File: src/rtl/display_pkg.sv
// Shared types and constants for the multiplexed 7-segment scan controller.
package display_pkg;

  localparam int CODE_W = 5;

  typedef enum logic {
    ST_BLANK,
    ST_SHOW
  } scan_state_t;

  typedef logic [CODE_W-1:0] digit_code_t;

  function automatic int max_int(input int a, input int b);
    return (a > b) ? a : b;
  endfunction

endpackage

File: src/rtl/display_dwell_timer.sv
// Down-counter timing one dwell phase; load sets it to length-1 and done is high at zero.
module display_dwell_timer #(
  parameter int TIMER_W = 16
) (
  input  logic               clk,
  input  logic               rst,
  input  logic               clear_i,
  input  logic               load_i,
  input  logic [TIMER_W-1:0] length_i,
  output logic               done_o
);

  logic [TIMER_W-1:0] count_q, count_d;

  always_comb begin
    count_d = count_q;
    if (clear_i) begin
      count_d = '0;
    end else if (load_i) begin
      count_d = length_i - TIMER_W'(1);
    end else if (count_q != '0) begin
      count_d = count_q - TIMER_W'(1);
    end
  end

  always_ff @(posedge clk) begin
    if (rst) begin
      count_q <= '0;
    end else begin
      count_q <= count_d;
    end
  end

  assign done_o = (count_q == '0);

endmodule

File: src/rtl/display_scan_ctrl.sv
// Scans a double-buffered bank of digit codes across NUM_DIGITS displays through one
// shared decoder, with a dark gap before every digit and frame-aligned bank commits.
module display_scan_ctrl
  import display_pkg::*;
#(
  parameter int NUM_DIGITS   = 4,
  parameter int SHOW_CYCLES  = 50000,
  parameter int BLANK_CYCLES = 500,
  parameter int ADDR_W       = $clog2(NUM_DIGITS)
) (
  input  logic                  clk,
  input  logic                  rst,
  input  logic                  enable,
  input  logic                  wr_en,
  input  logic [ADDR_W-1:0]     wr_addr,
  input  logic [CODE_W-1:0]     wr_data,
  input  logic                  commit,
  output logic                  commit_ack,
  output logic                  frame_start,
  output logic [CODE_W-1:0]     code,
  output logic [NUM_DIGITS-1:0] dig_en,
  output logic                  dbg_state
);

  localparam int IDX_W   = $clog2(NUM_DIGITS);
  localparam int TIMER_W = $clog2(max_int(SHOW_CYCLES, BLANK_CYCLES) + 1);
  localparam logic [TIMER_W-1:0] SHOW_LEN  = TIMER_W'(SHOW_CYCLES);
  localparam logic [TIMER_W-1:0] BLANK_LEN = TIMER_W'(BLANK_CYCLES);
  localparam logic [IDX_W-1:0]   LAST_IDX  = IDX_W'(NUM_DIGITS - 1);

  scan_state_t           state_q;
  logic [IDX_W-1:0]      idx_q;
  logic                  run_q;
  logic                  pending_q;
  digit_code_t           shadow_q [NUM_DIGITS];
  digit_code_t           active_q [NUM_DIGITS];
  digit_code_t           code_q;
  logic [NUM_DIGITS-1:0] dig_en_q;
  logic                  ack_q;
  logic                  frame_q;

  logic [IDX_W-1:0]   idx_next;
  logic               at_wrap;
  logic               do_copy;
  logic               tmr_clear;
  logic               tmr_load;
  logic               tmr_done;
  logic [TIMER_W-1:0] tmr_len;
  digit_code_t        next_code;

  // run_q low means the scan is parked (after reset or while disabled); the first
  // enabled edge from there is treated as a fresh entry into BLANK for digit 0.
  always_comb begin
    idx_next  = (idx_q == LAST_IDX) ? '0 : idx_q + IDX_W'(1);
    at_wrap   = enable && run_q && tmr_done && (state_q == ST_SHOW) && (idx_q == LAST_IDX);
    do_copy   = at_wrap && pending_q;
    tmr_clear = !enable;
    tmr_load  = enable && (!run_q || tmr_done);
    tmr_len   = (!run_q || state_q == ST_SHOW) ? BLANK_LEN : SHOW_LEN;
    next_code = active_q[0];
    for (int i = 0; i < NUM_DIGITS; i++) begin
      if (idx_next == IDX_W'(i)) begin
        next_code = active_q[i];
      end
    end
  end

  display_dwell_timer #(
    .TIMER_W (TIMER_W)
  ) u_dwell (
    .clk      (clk),
    .rst      (rst),
    .clear_i  (tmr_clear),
    .load_i   (tmr_load),
    .length_i (tmr_len),
    .done_o   (tmr_done)
  );

  // Commit handshake: a commit pulse (any length) latches a request; commit_ack is a
  // single-cycle pulse on the wrap edge that copies shadow into active. The copy uses
  // the shadow as it stood before that edge, and a commit seen on the wrap edge itself
  // is held over to the following wrap.
  always_ff @(posedge clk) begin
    if (rst) begin
      state_q   <= ST_BLANK;
      idx_q     <= '0;
      run_q     <= 1'b0;
      pending_q <= 1'b0;
      code_q    <= '0;
      dig_en_q  <= '0;
      ack_q     <= 1'b0;
      frame_q   <= 1'b0;
      for (int i = 0; i < NUM_DIGITS; i++) begin
        shadow_q[i] <= '0;
        active_q[i] <= '0;
      end
    end else begin
      ack_q   <= 1'b0;
      frame_q <= 1'b0;

      for (int i = 0; i < NUM_DIGITS; i++) begin
        if (wr_en && (wr_addr == ADDR_W'(i))) begin
          shadow_q[i] <= wr_data;
        end
      end

      if (!enable) begin
        state_q  <= ST_BLANK;
        idx_q    <= '0;
        run_q    <= 1'b0;
        dig_en_q <= '0;
        code_q   <= active_q[0];
      end else if (!run_q) begin
        state_q  <= ST_BLANK;
        idx_q    <= '0;
        run_q    <= 1'b1;
        dig_en_q <= '0;
        code_q   <= active_q[0];
      end else if (tmr_done) begin
        case (state_q)
          ST_BLANK: begin
            state_q  <= ST_SHOW;
            dig_en_q <= NUM_DIGITS'(1) << idx_q;
          end
          default: begin
            state_q  <= ST_BLANK;
            idx_q    <= idx_next;
            dig_en_q <= '0;
            code_q   <= next_code;
            frame_q  <= at_wrap;
            if (do_copy) begin
              for (int i = 0; i < NUM_DIGITS; i++) begin
                active_q[i] <= shadow_q[i];
              end
              code_q <= shadow_q[0];
              ack_q  <= 1'b1;
            end
          end
        endcase
      end

      if (do_copy) begin
        pending_q <= 1'b0;
      end
      if (commit) begin
        pending_q <= 1'b1;
      end
    end
  end

  assign commit_ack  = ack_q;
  assign frame_start = frame_q;
  assign code        = code_q;
  assign dig_en      = dig_en_q;
  assign dbg_state   = (state_q == ST_SHOW);

endmodule
File: config.mk
export PLATFORM = asap7
export DESIGN_NAME = display_scan_ctrl
export DESIGN_NICKNAME = d
export VERILOG_FILES = /design/src/rtl/display_pkg.sv /design/src/rtl/display_dwell_timer.sv /design/src/rtl/display_scan_ctrl.sv
export SDC_FILE = /design/constraint.sdc
export NUM_CORES = 1
export LEC_CHECK = 0
export BUFFER_PORTS_ARGS = -buffer_cell BUFx3_ASAP7_75t_R
export CELL_PAD_IN_SITES_DETAIL_PLACEMENT = 1
export CELL_PAD_IN_SITES_GLOBAL_PLACEMENT = 1
export CORE_ASPECT_RATIO = 1.5
export CORE_MARGIN = 1
export CORE_UTILIZATION = 43
export CORNER = TC
export DETAILED_ROUTE_END_ITERATION = 8
export GPL_ROUTABILITY_DRIVEN = 0
export GPL_TIMING_DRIVEN = 0
export PLACE_DENSITY = 0.87
export SLEW_MARGIN = 5
export SYNTH_ARGS = -nofsm -noshare
export SYNTH_HDL_FRONTEND = slang
export SYNTH_SLANG_ARGS = --single-unit
File: constraint.sdc
# times in ps, capacitances in fF
create_clock -name clk -period 350 [get_ports clk]
set_clock_uncertainty 20 [all_clocks]
set_input_delay 17.5 -clock clk [delete_from_list [all_inputs] [get_ports clk]]
set_output_delay 17.5 -clock clk [all_outputs]
set_load 0.5 [all_outputs]
File: asap7_excerpts/config.mk
# From asap7/config.mk (excerpt)
# The design's config.mk overrides what is set with ?=.
export DONT_USE_CELLS          = *x1p*_ASAP7* *xp*_ASAP7*
export DONT_USE_CELLS          += SDF* ICG*
export PLACE_DENSITY ?= 0.60
export MIN_ROUTING_LAYER       ?= M2
export MIN_CLK_ROUTING_LAYER   ?= M4
export MAX_ROUTING_LAYER       ?= M7
File: asap7_excerpts/tech.lef
# From asap7/lef/asap7_tech_1x_201209.lef (excerpt)
LAYER M2
  TYPE ROUTING ;
  DIRECTION HORIZONTAL ;
  WIDTH 0.018 ;
  PITCH 0.045 0.036 ;
END M2
LAYER M3
  TYPE ROUTING ;
  DIRECTION VERTICAL ;
  PITCH 0.036 ;
  WIDTH 0.018 ;
END M3
LAYER M4
  TYPE ROUTING ;
  DIRECTION HORIZONTAL ;
  PITCH 0.048 ;
  WIDTH 0.024 ;
END M4
LAYER M5
  TYPE ROUTING ;
  DIRECTION VERTICAL ;
  PITCH 0.048 ;
  WIDTH 0.024 ;
END M5
LAYER M6
  TYPE ROUTING ;
  DIRECTION HORIZONTAL ;
  PITCH 0.064 ;
  WIDTH 0.032 ;
END M6
LAYER M7
  TYPE ROUTING ;
  DIRECTION VERTICAL ;
  PITCH 0.064 ;
  WIDTH 0.032 ;
  TYPE ROUTING ;
  DIRECTION VERTICAL ;
END M7
# From asap7/lef/asap7sc7p5t_28_R_1x_220121a.lef (excerpt)
SITE asap7sc7p5t
  CLASS CORE ;
  SIZE 0.054 BY 0.270 ;
END asap7sc7p5t
File: asap7_excerpts/setRC.tcl
# From asap7/setRC.tcl (excerpt)
# Resistance in kohm and capacitance in fF, per um of wire. Final timing uses extracted values instead.
set_layer_rc -layer M2 -resistance 4.62311E-02 -capacitance 1.84542E-01
set_layer_rc -layer M3 -resistance 3.63251E-02 -capacitance 1.53955E-01
set_layer_rc -layer M4 -resistance 2.03083E-02 -capacitance 1.89434E-01
set_layer_rc -layer M5 -resistance 1.93005E-02 -capacitance 1.71593E-01
set_layer_rc -layer M6 -resistance 1.18619E-02 -capacitance 1.76146E-01
set_layer_rc -layer M7 -resistance 1.25311E-02 -capacitance 1.47030E-01
set_wire_rc -signal -resistance 3.23151E-02 -capacitance 1.73323E-01
set_wire_rc -clock -resistance 5.13971E-02 -capacitance 1.44549E-01
File: asap7_excerpts/cells.lib
/* Excerpt of the cell library that the flow read, with its values unchanged. It holds, for a
   selection of cell families, the type with the most total area after synthesis of the first run.
   Some cells of the worst setup path after synthesis of the first run are included. Some of that
   path's arcs have their delay table, with only the index points near the path's slews and loads.
   Where several tables fit an arc's edges, the slowest sets its delay; tables that set no delay on
   this path are left out. Further tables are examples, with their first few index points only.
   Units and nominal conditions, the same in each file, are given once. Other cells, attributes and
   tables are omitted. */
/* asap7/lib/NLDM/asap7sc7p5t_INVBUF_RVT_TT_nldm_220122.lib.gz */
library (asap7sc7p5t_INVBUF_RVT_TT_nldm_211120) {
  delay_model : table_lookup;
  capacitive_load_unit (1,ff);
  leakage_power_unit : "1pW";
  time_unit : "1ps";
  voltage_unit : "1V";
  nom_temperature : 25;
  nom_voltage : 0.7;
  operating_conditions (PVT_0P7V_25C) {
    process : 1;
    temperature : 25;
    voltage : 0.7;
  }
  lu_table_template (delay_template_7x7_x1) {
    variable_1 : input_net_transition;
    variable_2 : total_output_net_capacitance;
  }
  cell (BUFx6f_ASAP7_75t_R) {
    area : 0.1458;
    pin (Y) {
      direction : output;
      function : "A";
      timing () {
        related_pin : "A";
        timing_sense : positive_unate;
        timing_type : combinational;
        cell_fall (delay_template_7x7_x1) {
          index_1 ("10, 20");
          index_2 ("2.88, 5.76, 11.52");
          values ( \
            "17.6858, 19.9362, 23.7036", \
            "21.2604, 23.4789, 27.2467" \
          );
        }
      }
    }
    pin (A) {
      direction : input;
      capacitance : 1.20287;
    }
  }
  cell (INVx2_ASAP7_75t_R) {
    area : 0.05832;
    pin (Y) {
      direction : output;
      function : "!A";
      timing () {
        related_pin : "A";
        timing_sense : negative_unate;
        timing_type : combinational;
        cell_fall (delay_template_7x7_x1) {
          index_1 ("10, 20, 40, 80");
          index_2 ("1.44, 2.88");
          values ( \
            "7.30973, 9.83937", \
            "9.59509, 12.9774", \
            "12.5998, 17.2747", \
            "16.4394, 22.9061" \
          );
        }
      }
    }
    pin (A) {
      direction : input;
      capacitance : 1.19281;
    }
  }
}
/* asap7/lib/NLDM/asap7sc7p5t_OA_RVT_TT_nldm_211120.lib.gz */
library (asap7sc7p5t_OA_RVT_TT_nldm_211120) {
  lu_table_template (delay_template_7x7_x1) {
    variable_1 : input_net_transition;
    variable_2 : total_output_net_capacitance;
  }
  power_lut_template (power_template_7x7_x1) {
    variable_1 : input_transition_time;
    variable_2 : total_output_net_capacitance;
  }
  cell (OA21x2_ASAP7_75t_R) {
    area : 0.10206;
    leakage_power () {
      value : 177.822;
    }
    pin (Y) {
      direction : output;
      function : "(A1 * B) + (A2 * B)";
      internal_power () {
        related_pin : "B";
        when : "(!A1 * A2)";
        rise_power (power_template_7x7_x1) {
          index_1 ("5, 10");
          index_2 ("1.44, 2.88");
          values ( \
            "0.171632, 0.179926", \
            "0.167973, 0.176017" \
          );
        }
      }
    }
    pin (A1) {
      direction : input;
      capacitance : 0.554684;
    }
    pin (A2) {
      direction : input;
      capacitance : 0.584891;
    }
    pin (B) {
      direction : input;
      capacitance : 0.572654;
    }
  }
  cell (OAI22x1_ASAP7_75t_R) {
    area : 0.1458;
    pin (Y) {
      direction : output;
      function : "(!A1 * !A2) + (!B1 * !B2)";
      timing () {
        related_pin : "A2";
        timing_sense : negative_unate;
        timing_type : combinational;
        when : "(!A1 * B1 * !B2)";
        cell_rise (delay_template_7x7_x1) {
          index_1 ("5, 10, 20");
          index_2 ("0.72, 1.44, 2.88");
          values ( \
            "10.2263, 13.2355, 19.0674", \
            "11.6709, 14.6971, 20.5406", \
            "14.684, 17.8365, 23.6511" \
          );
        }
      }
    }
    pin (A1) {
      direction : input;
      capacitance : 1.07027;
    }
    pin (A2) {
      direction : input;
      capacitance : 1.2082;
    }
    pin (B1) {
      direction : input;
      capacitance : 0.978748;
    }
    pin (B2) {
      direction : input;
      capacitance : 1.12179;
    }
  }
}
/* asap7/lib/NLDM/asap7sc7p5t_SEQ_RVT_TT_nldm_220123.lib */
library (asap7sc7p5t_SEQ_RVT_TT_nldm_220123) {
  lu_table_template (delay_template_7x7) {
    variable_1 : input_net_transition;
    variable_2 : total_output_net_capacitance;
  }
  power_lut_template (passive_power_template_7x1) {
    variable_1 : input_transition_time;
  }
  cell (DFFHQNx1_ASAP7_75t_R) {
    area : 0.2916;
    leakage_power () {
      value : 229.737;
    }
    pin (QN) {
      direction : output;
      function : "IQN";
      timing () {
        related_pin : "CLK";
        timing_sense : non_unate;
        timing_type : rising_edge;
        cell_rise (delay_template_7x7) {
          index_1 ("5, 10");
          index_2 ("2.88, 5.76");
          values ( \
            "59.6949, 73.0025", \
            "61.4278, 74.7336" \
          );
        }
      }
    }
    pin (CLK) {
      direction : input;
      capacitance : 0.474736;
      internal_power () {
        when : "(!D * !QN)";
        fall_power (passive_power_template_7x1) {
          index_1 ("5, 10");
          values ( \
            "0.573837, 0.570405" \
          );
        }
      }
    }
    pin (D) {
      direction : input;
      capacitance : 0.558822;
    }
    ff (IQN,IQNN) {
      clocked_on : "CLK";
      next_state : "!D";
    }
  }
}
/* asap7/lib/NLDM/asap7sc7p5t_SIMPLE_RVT_TT_nldm_211120.lib.gz */
library (asap7sc7p5t_SIMPLE_RVT_TT_nldm_211120) {
  lu_table_template (delay_template_7x7_x1) {
    variable_1 : input_net_transition;
    variable_2 : total_output_net_capacitance;
  }
  cell (AND4x2_ASAP7_75t_R) {
    area : 0.11664;
    pin (Y) {
      direction : output;
      function : "(A * B * C * D)";
      timing () {
        related_pin : "A";
        timing_sense : positive_unate;
        timing_type : combinational;
        cell_rise (delay_template_7x7_x1) {
          index_1 ("40, 80, 160");
          index_2 ("1.44, 2.88");
          values ( \
            "42.2259, 46.9299", \
            "51.1728, 55.9796", \
            "64.2386, 69.2081" \
          );
        }
      }
    }
    pin (A) {
      direction : input;
      capacitance : 0.594102;
    }
    pin (B) {
      direction : input;
      capacitance : 0.551155;
    }
    pin (C) {
      direction : input;
      capacitance : 0.548683;
    }
    pin (D) {
      direction : input;
      capacitance : 0.565816;
    }
  }
  cell (NAND2x1_ASAP7_75t_R) {
    area : 0.08748;
    leakage_power () {
      value : 91.2355;
    }
    pin (Y) {
      direction : output;
      function : "(!A) + (!B)";
    }
    pin (A) {
      direction : input;
      capacitance : 0.990183;
    }
    pin (B) {
      direction : input;
      capacitance : 0.990331;
    }
  }
  cell (OR3x2_ASAP7_75t_R) {
    area : 0.10206;
    pin (Y) {
      direction : output;
      function : "(A) + (B) + (C)";
      timing () {
        related_pin : "C";
        timing_sense : positive_unate;
        timing_type : combinational;
        cell_fall (delay_template_7x7_x1) {
          index_1 ("5, 10");
          index_2 ("2.88, 5.76, 11.52");
          values ( \
            "39.1877, 45.799, 56.8547", \
            "40.3225, 46.9183, 57.9874" \
          );
        }
      }
    }
    pin (A) {
      direction : input;
      capacitance : 0.59146;
    }
    pin (B) {
      direction : input;
      capacitance : 0.551112;
    }
    pin (C) {
      direction : input;
      capacitance : 0.58047;
    }
  }
  cell (OR4x1_ASAP7_75t_R) {
    area : 0.10206;
    pin (Y) {
      direction : output;
      function : "(A) + (B) + (C) + (D)";
      timing () {
        related_pin : "C";
        timing_sense : positive_unate;
        timing_type : combinational;
        cell_fall (delay_template_7x7_x1) {
          index_1 ("20, 40");
          index_2 ("0.72, 1.44, 2.88");
          values ( \
            "39.0437, 43.1296, 49.7185", \
            "42.902, 46.9748, 53.553" \
          );
        }
      }
    }
    pin (A) {
      direction : input;
      capacitance : 0.596175;
    }
    pin (B) {
      direction : input;
      capacitance : 0.551855;
    }
    pin (C) {
      direction : input;
      capacitance : 0.547777;
    }
    pin (D) {
      direction : input;
      capacitance : 0.567232;
    }
  }
}
# Use of the excerpt's cells after synthesis of the first run
[synth_cells_by_type]
columns = ["cell", "count", "area_um2"]
rows = [
  ["DFFHQNx1", 72, 20.995],
  ["OA21x2", 44, 4.491],
  ["OAI22x1", 20, 2.916],
  ["NAND2x1", 25, 2.187],
  ["AND4x2", 8, 0.933],
  ["OR4x1", 6, 0.612],
  ["BUFx6f", 3, 0.437],
  ["OR3x2", 1, 0.102],
  ["INVx2", 1, 0.058],
  ["other types (27)", 209, 19.289],
  ["total", 389, 52.021],
]

# Worst setup path after synthesis of the first run, arc by arc
# No wires, ideal clock.
[synth_launch]
path_kind = "register -> register"
launch_clk_at_ps = 0.0
[synth_path_arcs]
columns = ["cell", "arc", "edge_in_out", "input_slew_ps", "load_fF", "cell_delay_ps", "t_out_ps"]
rows = [
  ["DFFHQNx1", "CLK -> QN", "rise -> rise", 0.0, 4.37, 64.8, 64.8],
  ["AND4x2", "A -> Y", "rise -> rise", 49.4, 2.52, 47.9, 112.7],
  ["AND4x2", "C -> Y", "rise -> rise", 22.3, 3.19, 44.3, 157.0],
  ["INVx2", "A -> Y", "rise -> fall", 24.8, 0.58, 8.1, 165.1],
  ["OR3x2", "C -> Y", "fall -> fall", 8.1, 4.43, 43.4, 208.5],
  ["OR4x1", "C -> Y", "fall -> fall", 24.9, 1.20, 42.7, 251.2],
  ["BUFx6f", "A -> Y", "fall -> fall", 17.6, 5.89, 22.7, 274.0],
  ["BUFx12f", "A -> Y", "fall -> fall", 11.5, 12.06, 21.2, 295.2],
  ["OAI22x1", "A2 -> Y", "fall -> rise", 12.6, 0.56, 11.8, 306.9],
]
[synth_path_end]
t_arrival_ps = 306.9
required_time_ps = 308.9
setup_slack_ps = 1.9

==> results of run 1 <==
## cells by family after synthesis
family / after synthesis / share of synthesized area (%)
and+or+nand+nor: 110 / 20.3
AOI/OAI and AO/OA: 130 / 28.8
buffers and inverters: 72 / 9.02
xor gates and xnor gates: 5 / 1.54
DFF: 72 / 40.4
## layer usage
metal	part of all wire, %	GRT usage, %	routed length [µm]
M7	0	0	0
M6	0	0	0
M5	2.9	2.69	34
M4	4.6	2.03	54
M3	60	21.8	713
M2	32	15.5	380
## placed cells by master (no fill, tap or decap), drive strengths merged, types with 2 or more instances in the layout
cell type	instances
AND2	14
AND3	15
AND4	20
AND5	3
AO21	19
AO221	5
AOI21	6
AOI211	2
BUF	98
DFFHQN	72
INV	51
NAND2	25
NAND3	2
NOR2	7
OA21	44
OA211	10
OAI21	21
OAI22	20
OR2	8
OR3	9
OR4	6
XNOR2	4
## final timing paths
check | startpoint | endpoint | slack (ps) | cells after the start
hold reg to reg | shadow_q[0][13]$_SDFFCE_PN0P_ | active_q[0][13]$_SDFFCE_PN0P_ | 31 | 1
setup / recovery | u_dwell.count_q[5]$_SDFFE_PP0P_ | active_q[0][5]$_SDFFCE_PN0P_ | 7 | 8
setup reg to reg | u_dwell.count_q[5]$_SDFFE_PP0P_ | active_q[0][5]$_SDFFCE_PN0P_ | 7 | 8
hold / removal | enable | dbg_state$_SDFFE_PP0P_ | 1 | 4
## power breakdown
part	switching [mW]	total (mW)	internal [mW]
clock network	0.0950	0.218	0.123
logic	0.0544	0.110	0.0555
registers	0.00878	0.262	0.253
## critical path, delay by kind of cell, from the launching register on
kind                   cells  cell delay, ps
AND/OR/NAND/NOR            4             165
AO/OA/AOI/OAI              1              14
flip-flops                 1              73
buffers and inverters      3              53
## area by class of cell
type                            count  share of cell area, %
Multi-Input combinational cell    245                   42.3
Inverter                           48                   3.40
Sequential cell                    72                   33.8
Timing Repair Buffer               62                   8.08
Tap cell                           98                   4.59
Buffer                             23                   4.03
Clock inverter                      3                  0.492
Clock buffer                       13                   3.33
## through the flow
| step | total power [mW] | hold slack, ps |
|---|---|---|
| 6_report | 0.590 | 1.26 |
| 2_1_floorplan | 0.354 | 5.70 |
| 4_1_cts | 0.589 | 1.04 |
| 5_1_grt | 0.603 | 0.856 |
| 3_3_place_gp | 0.368 | 23.6 |
| 3_5_place_dp | 0.370 | 23.8 |
## timing repair
item,CTS,global route
endpoints found under the hold margin,53,0
endpoints found under the setup margin,27,3
setup buffers,12,1
pin swaps,3,6
gates resized for setup,1,0
hold buffers,27,0
## state kept, by name, indices dropped and copies added, names as in the netlist, 2 cells and up
register / cells
active_q: 20
code: 5
dig_en: 4
idx_q: 2
shadow_q: 20
u_dwell.count_q: 16
==> results.py, run 1 <==
metrics = {
    "status": {
        "outcome": "complete, no violations",
    },
    "job": {
        "maxCapViolCount": 0,
    },
    "worst_setup_path": {
        "startpoint_type": "flip-flop",
        "path_cells": "AND4x2 -> AND4x2 -> INVx2 -> OR3x2 -> OR4x1 -> BUFx6f -> BUFx12f -> OAI22x1",
        "worstSetupPathType": "reg2reg",
        "cpMaxStageDelayCell": "DFFHQNx1",
        "worstSetupEndpointType": "flip-flop",
        "required_ps": 380,
        "cp_common_cell": "AND4x2",
        "worst-endpoint-arrival_ps": 373,
        "critPathMaxStageDelay_ps": 73,
        "critPathMaxFanout": 10,
    },
    "logic_synthesis": {
        "avgSynthCellArea_um2": 0.134,
        "synth_top_area_share_pct": 40.4,
        "syn_area_um2": 52.0,
        "synth.largest_area_cell": "DFFHQNx1",
        "ys_ff_latch": 72,
        "synth_common_cells": "72 x DFFHQNx1, 47 x INVx1, 44 x OA21x2, 25 x NAND2x1, 21 x OAI21x1",
        "yosysSeqAreaShare_pct": 40.4,
        "yosys_most_used_dff": "DFFHQNx1",
        "synth.most_common_cell": "DFFHQNx1",
        "synth_top_cells_by_area": "DFFHQNx1 40%, OA21x2 8.6%, OAI22x1 5.6%, OAI21x1 4.7%, NAND2x1 4.2%",
        "synthesis.nets": 401,
        "syn_inst": 389,
        "ys_async_sr_fraction_pct": 0,
        "synth-warning-count": 1,
        "synth.distinct_cells": 36,
    },
    "timing": {
        "final-hold-violation-count": 0,
        "slew_headroom_pct": 73.0,
        "timing.final.ws_setup_ps": 7.15,
        "max_freq_mhz": 2920,
        "report.final.slew_viol_count": 0,
        "worstMarginPinSlew_ps": 86.6,
        "setup_viol": 0,
        "period_needed_ps": 343,
        "setup-tns-final_ps": 0,
        "fin_crit_sh_pct": 98.0,
        "rsz0062_at_grt": "no",
    },
    "layout": {
        "final_cell_area_um2": 62.2,
        "utilization_pct": 52.8,
        "regArea_um2": 21.0,
        "multi_input_area_um2": 26.3,
        "num_antenna_cells": 0,
        "fill_cells": 829,
        "final_cells": 564,
        "nets": 473,
        "syn_to_final_growth_pct": 19.6,
        "drive_gt1_share_pct": 41.8,
    },
    "routing": {
        "via_count": 3775,
        "dr.pass1.iters": 3,
        "wl_per_cell_um": 2.10,
        "viasPerCell": 6.69,
        "routed_wl_um": 1180,
        "postRouteAntennaNets": 0,
        "post-route-drc-count": 0,
        "drt_iter0_markers": 77,
    },
    "clock_network": {
        "ctsHtreeMaxLevel": 3,
        "clk_pin_slew_ps": 25,
        "cts_tree": "done",
        "cts_sinks": 72,
        "cts_root_buffer": "BUFx4",
        "clockBufferDepth": 2,
        "cts-buffers-inserted": 9,
        "clk_latency_ps": 64,
    },
    "grt": {
        "grt_max_degree": 14,
        "grt_pass1_wl_um": 1920,
        "grt_pass1_vias": 3892,
        "grt_usage_pct": 8.83,
        "overflow": 0,
    },
    "floorplanning": {
        "die_h_um": 15.5,
        "num_rows": 49,
        "die-width_um": 11.0,
        "die_area_um2": 170,
        "core_um2": 118,
        "io_pins": 24,
        "initial_core_util_pct": 44.1,
    },
    "power_and_ir_drop": {
        "power.leakage_nw": 61.6,
        "powerDensity_nw_per_um2": 9480,
        "ir_worst_vdd_mv": 2.58,
    },
    "place": {
        "hpwl_um": 830,
        "dpl_cell_area_um2": 56.8,
        "pre_cts_ws_ps": -18.2,
        "dpl.cell_count": 509,
        "io_buffers": 22,
    },
    "hold_path": {
        "min_path_type": "in2reg",
    },
}
Power figures use the tool's default switching activity.
==> inputs of run 2 (changes only) <==
--- a/config.mk
+++ b/config.mk
@@ -8,7 +8,7 @@
 export BUFFER_PORTS_ARGS = -buffer_cell BUFx3_ASAP7_75t_R
 export CELL_PAD_IN_SITES_DETAIL_PLACEMENT = 1
 export CELL_PAD_IN_SITES_GLOBAL_PLACEMENT = 1
-export CORE_ASPECT_RATIO = 1.5
+export CORE_ASPECT_RATIO = 0.6
 export CORE_MARGIN = 1
 export CORE_UTILIZATION = 43
 export CORNER = TC
==> run 2 against run 1 <==
Against the previous run: first-iteration DRC count unchanged; routed wire length increased by 2.2%; worst hold slack improved by 2.6 ps.
==> results.py, run 2 (same netlist as run 1, synthesis figures left out) <==
metrics = {
    "timing": {
        "max_freq_mhz": 2930,
        "timing.final.ws_setup_ps": 8.20,
        "final-hold-violation-count": 0,
        "setup_viol": 0,
        "fin_crit_sh_pct": 97.7,
        "report.final.slew_viol_count": 0,
        "worstMarginPinSlew_ps": 82.8,
        "period_needed_ps": 342,
        "setup-tns-final_ps": 0,
        "rsz0062_at_grt": "no",
        "slew_headroom_pct": 74.1,
    },
    "worst_setup_path": {
        "cpMaxStageDelayCell": "DFFHQNx1",
        "critPathMaxStageDelay_ps": 57,
        "startpoint_type": "flip-flop",
        "reg2reg_slack_ps": 8,
        "worst-endpoint-arrival_ps": 372,
        "cp.depth": 9,
        "cp.buffers_inverters": 4,
        "endpoint": "active_q[0][18]$_SDFFCE_PN0P_",
        "worstSetupPathType": "reg2reg",
        "reg2reg_to": "active_q[0][18]$_SDFFCE_PN0P_",
        "path_cells": "BUFx6f -> AND4x2 -> AND4x2 -> INVx2 -> OR3x2 -> OR4x1 -> BUFx6f -> BUFx12f -> OAI22x1",
        "required_ps": 380,
        "critical-path-top-delay-family": "simple AND/OR/NAND/NOR gates",
        "timing.rr.start": "u_dwell.count_q[6]$_SDFFE_PP0P_",
        "crit_start": "u_dwell.count_q[6]$_SDFFE_PP0P_",
        "rr_worst_depth": 9,
        "worstSetupEndpointType": "flip-flop",
        "critPathMaxFanout": 10,
    },
    "routing": {
        "postRouteAntennaNets": 0,
        "dr.pass1.iters": 4,
        "viasPerCell": 7.42,
        "drt_iter0_markers": 77,
        "via_count": 3938,
        "wl_per_cell_um": 2.27,
        "post-route-drc-count": 0,
        "routed_wl_um": 1210,
    },
    "clock_network": {
        "cts_tree": "done",
        "cts_sinks": 72,
        "clk_pin_slew_ps": 25,
        "clockBufferDepth": 2,
        "cts_root_buffer": "BUFx4",
        "clk_latency_ps": 64,
        "cts-buffers-inserted": 9,
        "ctsHtreeMaxLevel": 3,
    },
    "floorplanning": {
        "die_h_um": 10.5,
        "die_area_um2": 170,
        "num_rows": 31,
        "io_pins": 24,
        "initial_core_util_pct": 43.9,
        "core_um2": 118,
        "die-width_um": 16.2,
    },
    "layout": {
        "drive_gt1_share_pct": 42.4,
        "final_cell_mix": "70 x DFFHQNx1, 47 x INVx1, 44 x OA21x2, 40 x BUFx3, 39 x BUFx2",
        "top_regs": "active_q (20), shadow_q (20), u_dwell.count_q (16)",
        "nets": 476,
        "syn_to_final_growth_pct": 18.0,
        "final_common_cell": "DFFHQNx1",
        "utilization_pct": 51.8,
        "num_antenna_cells": 0,
    },
    "power_and_ir_drop": {
        "powerDensity_nw_per_um2": 9490,
        "ir_worst_vdd_mv": 2.68,
        "power.leakage_nw": 62.0,
    },
    "place": {
        "pre_cts_ws_ps": -23.1,
        "hpwl_um": 830,
        "io_buffers": 22,
    },
    "grt": {
        "grt_pass1_wl_um": 1900,
        "grt_max_degree": 13,
        "overflow": 0,
        "grt_usage_pct": 8.87,
        "grt_pass1_vias": 3772,
    },
    "status": {
        "outcome": "complete, no violations",
    },
    "job": {
        "maxCapViolCount": 0,
    },
    "hold_path": {
        "min_path_type": "in2reg",
    },
}
==> run 2: cell count changes in the layout (fill, tap and decap cells not counted) <==
cell	before	now
BUFx4f	2	5
BUFx3	38	40
BUFx10	1	2
BUFx2	40	39
BUFx24	2	1
BUFx6f	3	4
DFFHQNx1	71	70
DFFHQNx2	1	2
INVx3	1	0
INVx6	2	1
==> run 2: worst min path at each step <==
stage / start / cells after the start / slack [ps] / to
2_1_floorplan: wr_data[0] / 1 / 6 / shadow_q[0][15]$_SDFFCE_PN0P_
3_3_place_gp: commit / 2 / 24 / pending_q$_SDFFE_PP0P_
3_5_place_dp: commit / 2 / 24 / pending_q$_SDFFE_PP0P_
4_1_cts: rst / 5 / 2 / pending_q$_SDFFE_PP0P_
5_1_grt: commit / 5 / 0.7 / pending_q$_SDFFE_PP0P_
6_report: commit / 5 / 4 / pending_q$_SDFFE_PP0P_
==> run 2: timing repair <==
| action | in CTS | in global routing |
|---|---|---|
| pin swaps | 3 | 5 |
| hold endpoints to repair | 53 | 0 |
| cloned | 0 | 0 |
| hold buffers | 27 | 0 |
| setup buffers | 11 | 5 |
| gates resized for setup | 2 | 0 |
| setup endpoints to repair | 25 | 23 |
==> run 2: stage by stage <==
| stage | total power [mW] | hold WS (ps) | cell area [µm²] | cells |
|---|---|---|---|---|
| after floorplan | 0.354 | 5.70 | 52.0 | 389 |
| after global placement | 0.368 | 23.7 | 55.8 | 473 |
| after detailed placement | 0.370 | 24.3 | 55.8 | 473 |
| after CTS | 0.576 | 1.59 | 60.9 | 527 |
| after global routing | 0.595 | 0.665 | 61.4 | 531 |
| final | 0.583 | 3.82 | 61.4 | 531 |
==> run 2: final cells by class <==
class / count / area, µm²
Buffer: 23 / 2.51
Clock buffer: 15 / 2.11
Clock inverter: 1 / 0.117
Fill cell: 807 / 57.1
Inverter: 48 / 2.11
Multi-Input combinational cell: 245 / 26.3
Sequential cell: 72 / 21.0
Tap cell: 62 / 1.81
Timing Repair Buffer: 65 / 5.35
==> run 2: per-layer routing <==
layer | up-vias | routed length, µm | GRT usage, %
M7 | - | 0 | 0
M6 | 0 | 0 | 0
M5 | 0 | 17 | 1.77
M4 | 26 | 132 | 3.41
M3 | 237 | 525 | 15.8
M2 | 2161 | 532 | 22.4
M1 | 1514 | - | -
==> run 2: power by group <==
| group | internal (mW) | total [mW] | switching, mW |
|---|---|---|---|
| logic | 0.0583 | 0.113 | 0.0551 |
| registers | 0.253 | 0.262 | 0.00881 |
| clock network | 0.116 | 0.207 | 0.0912 |
==> run 2: tightest hold or removal path, cell delays in order <==
cell	delay [ps]
BUFx2	15
BUFx3	16
BUFx2	17
OA21x2	22
BUFx2	17
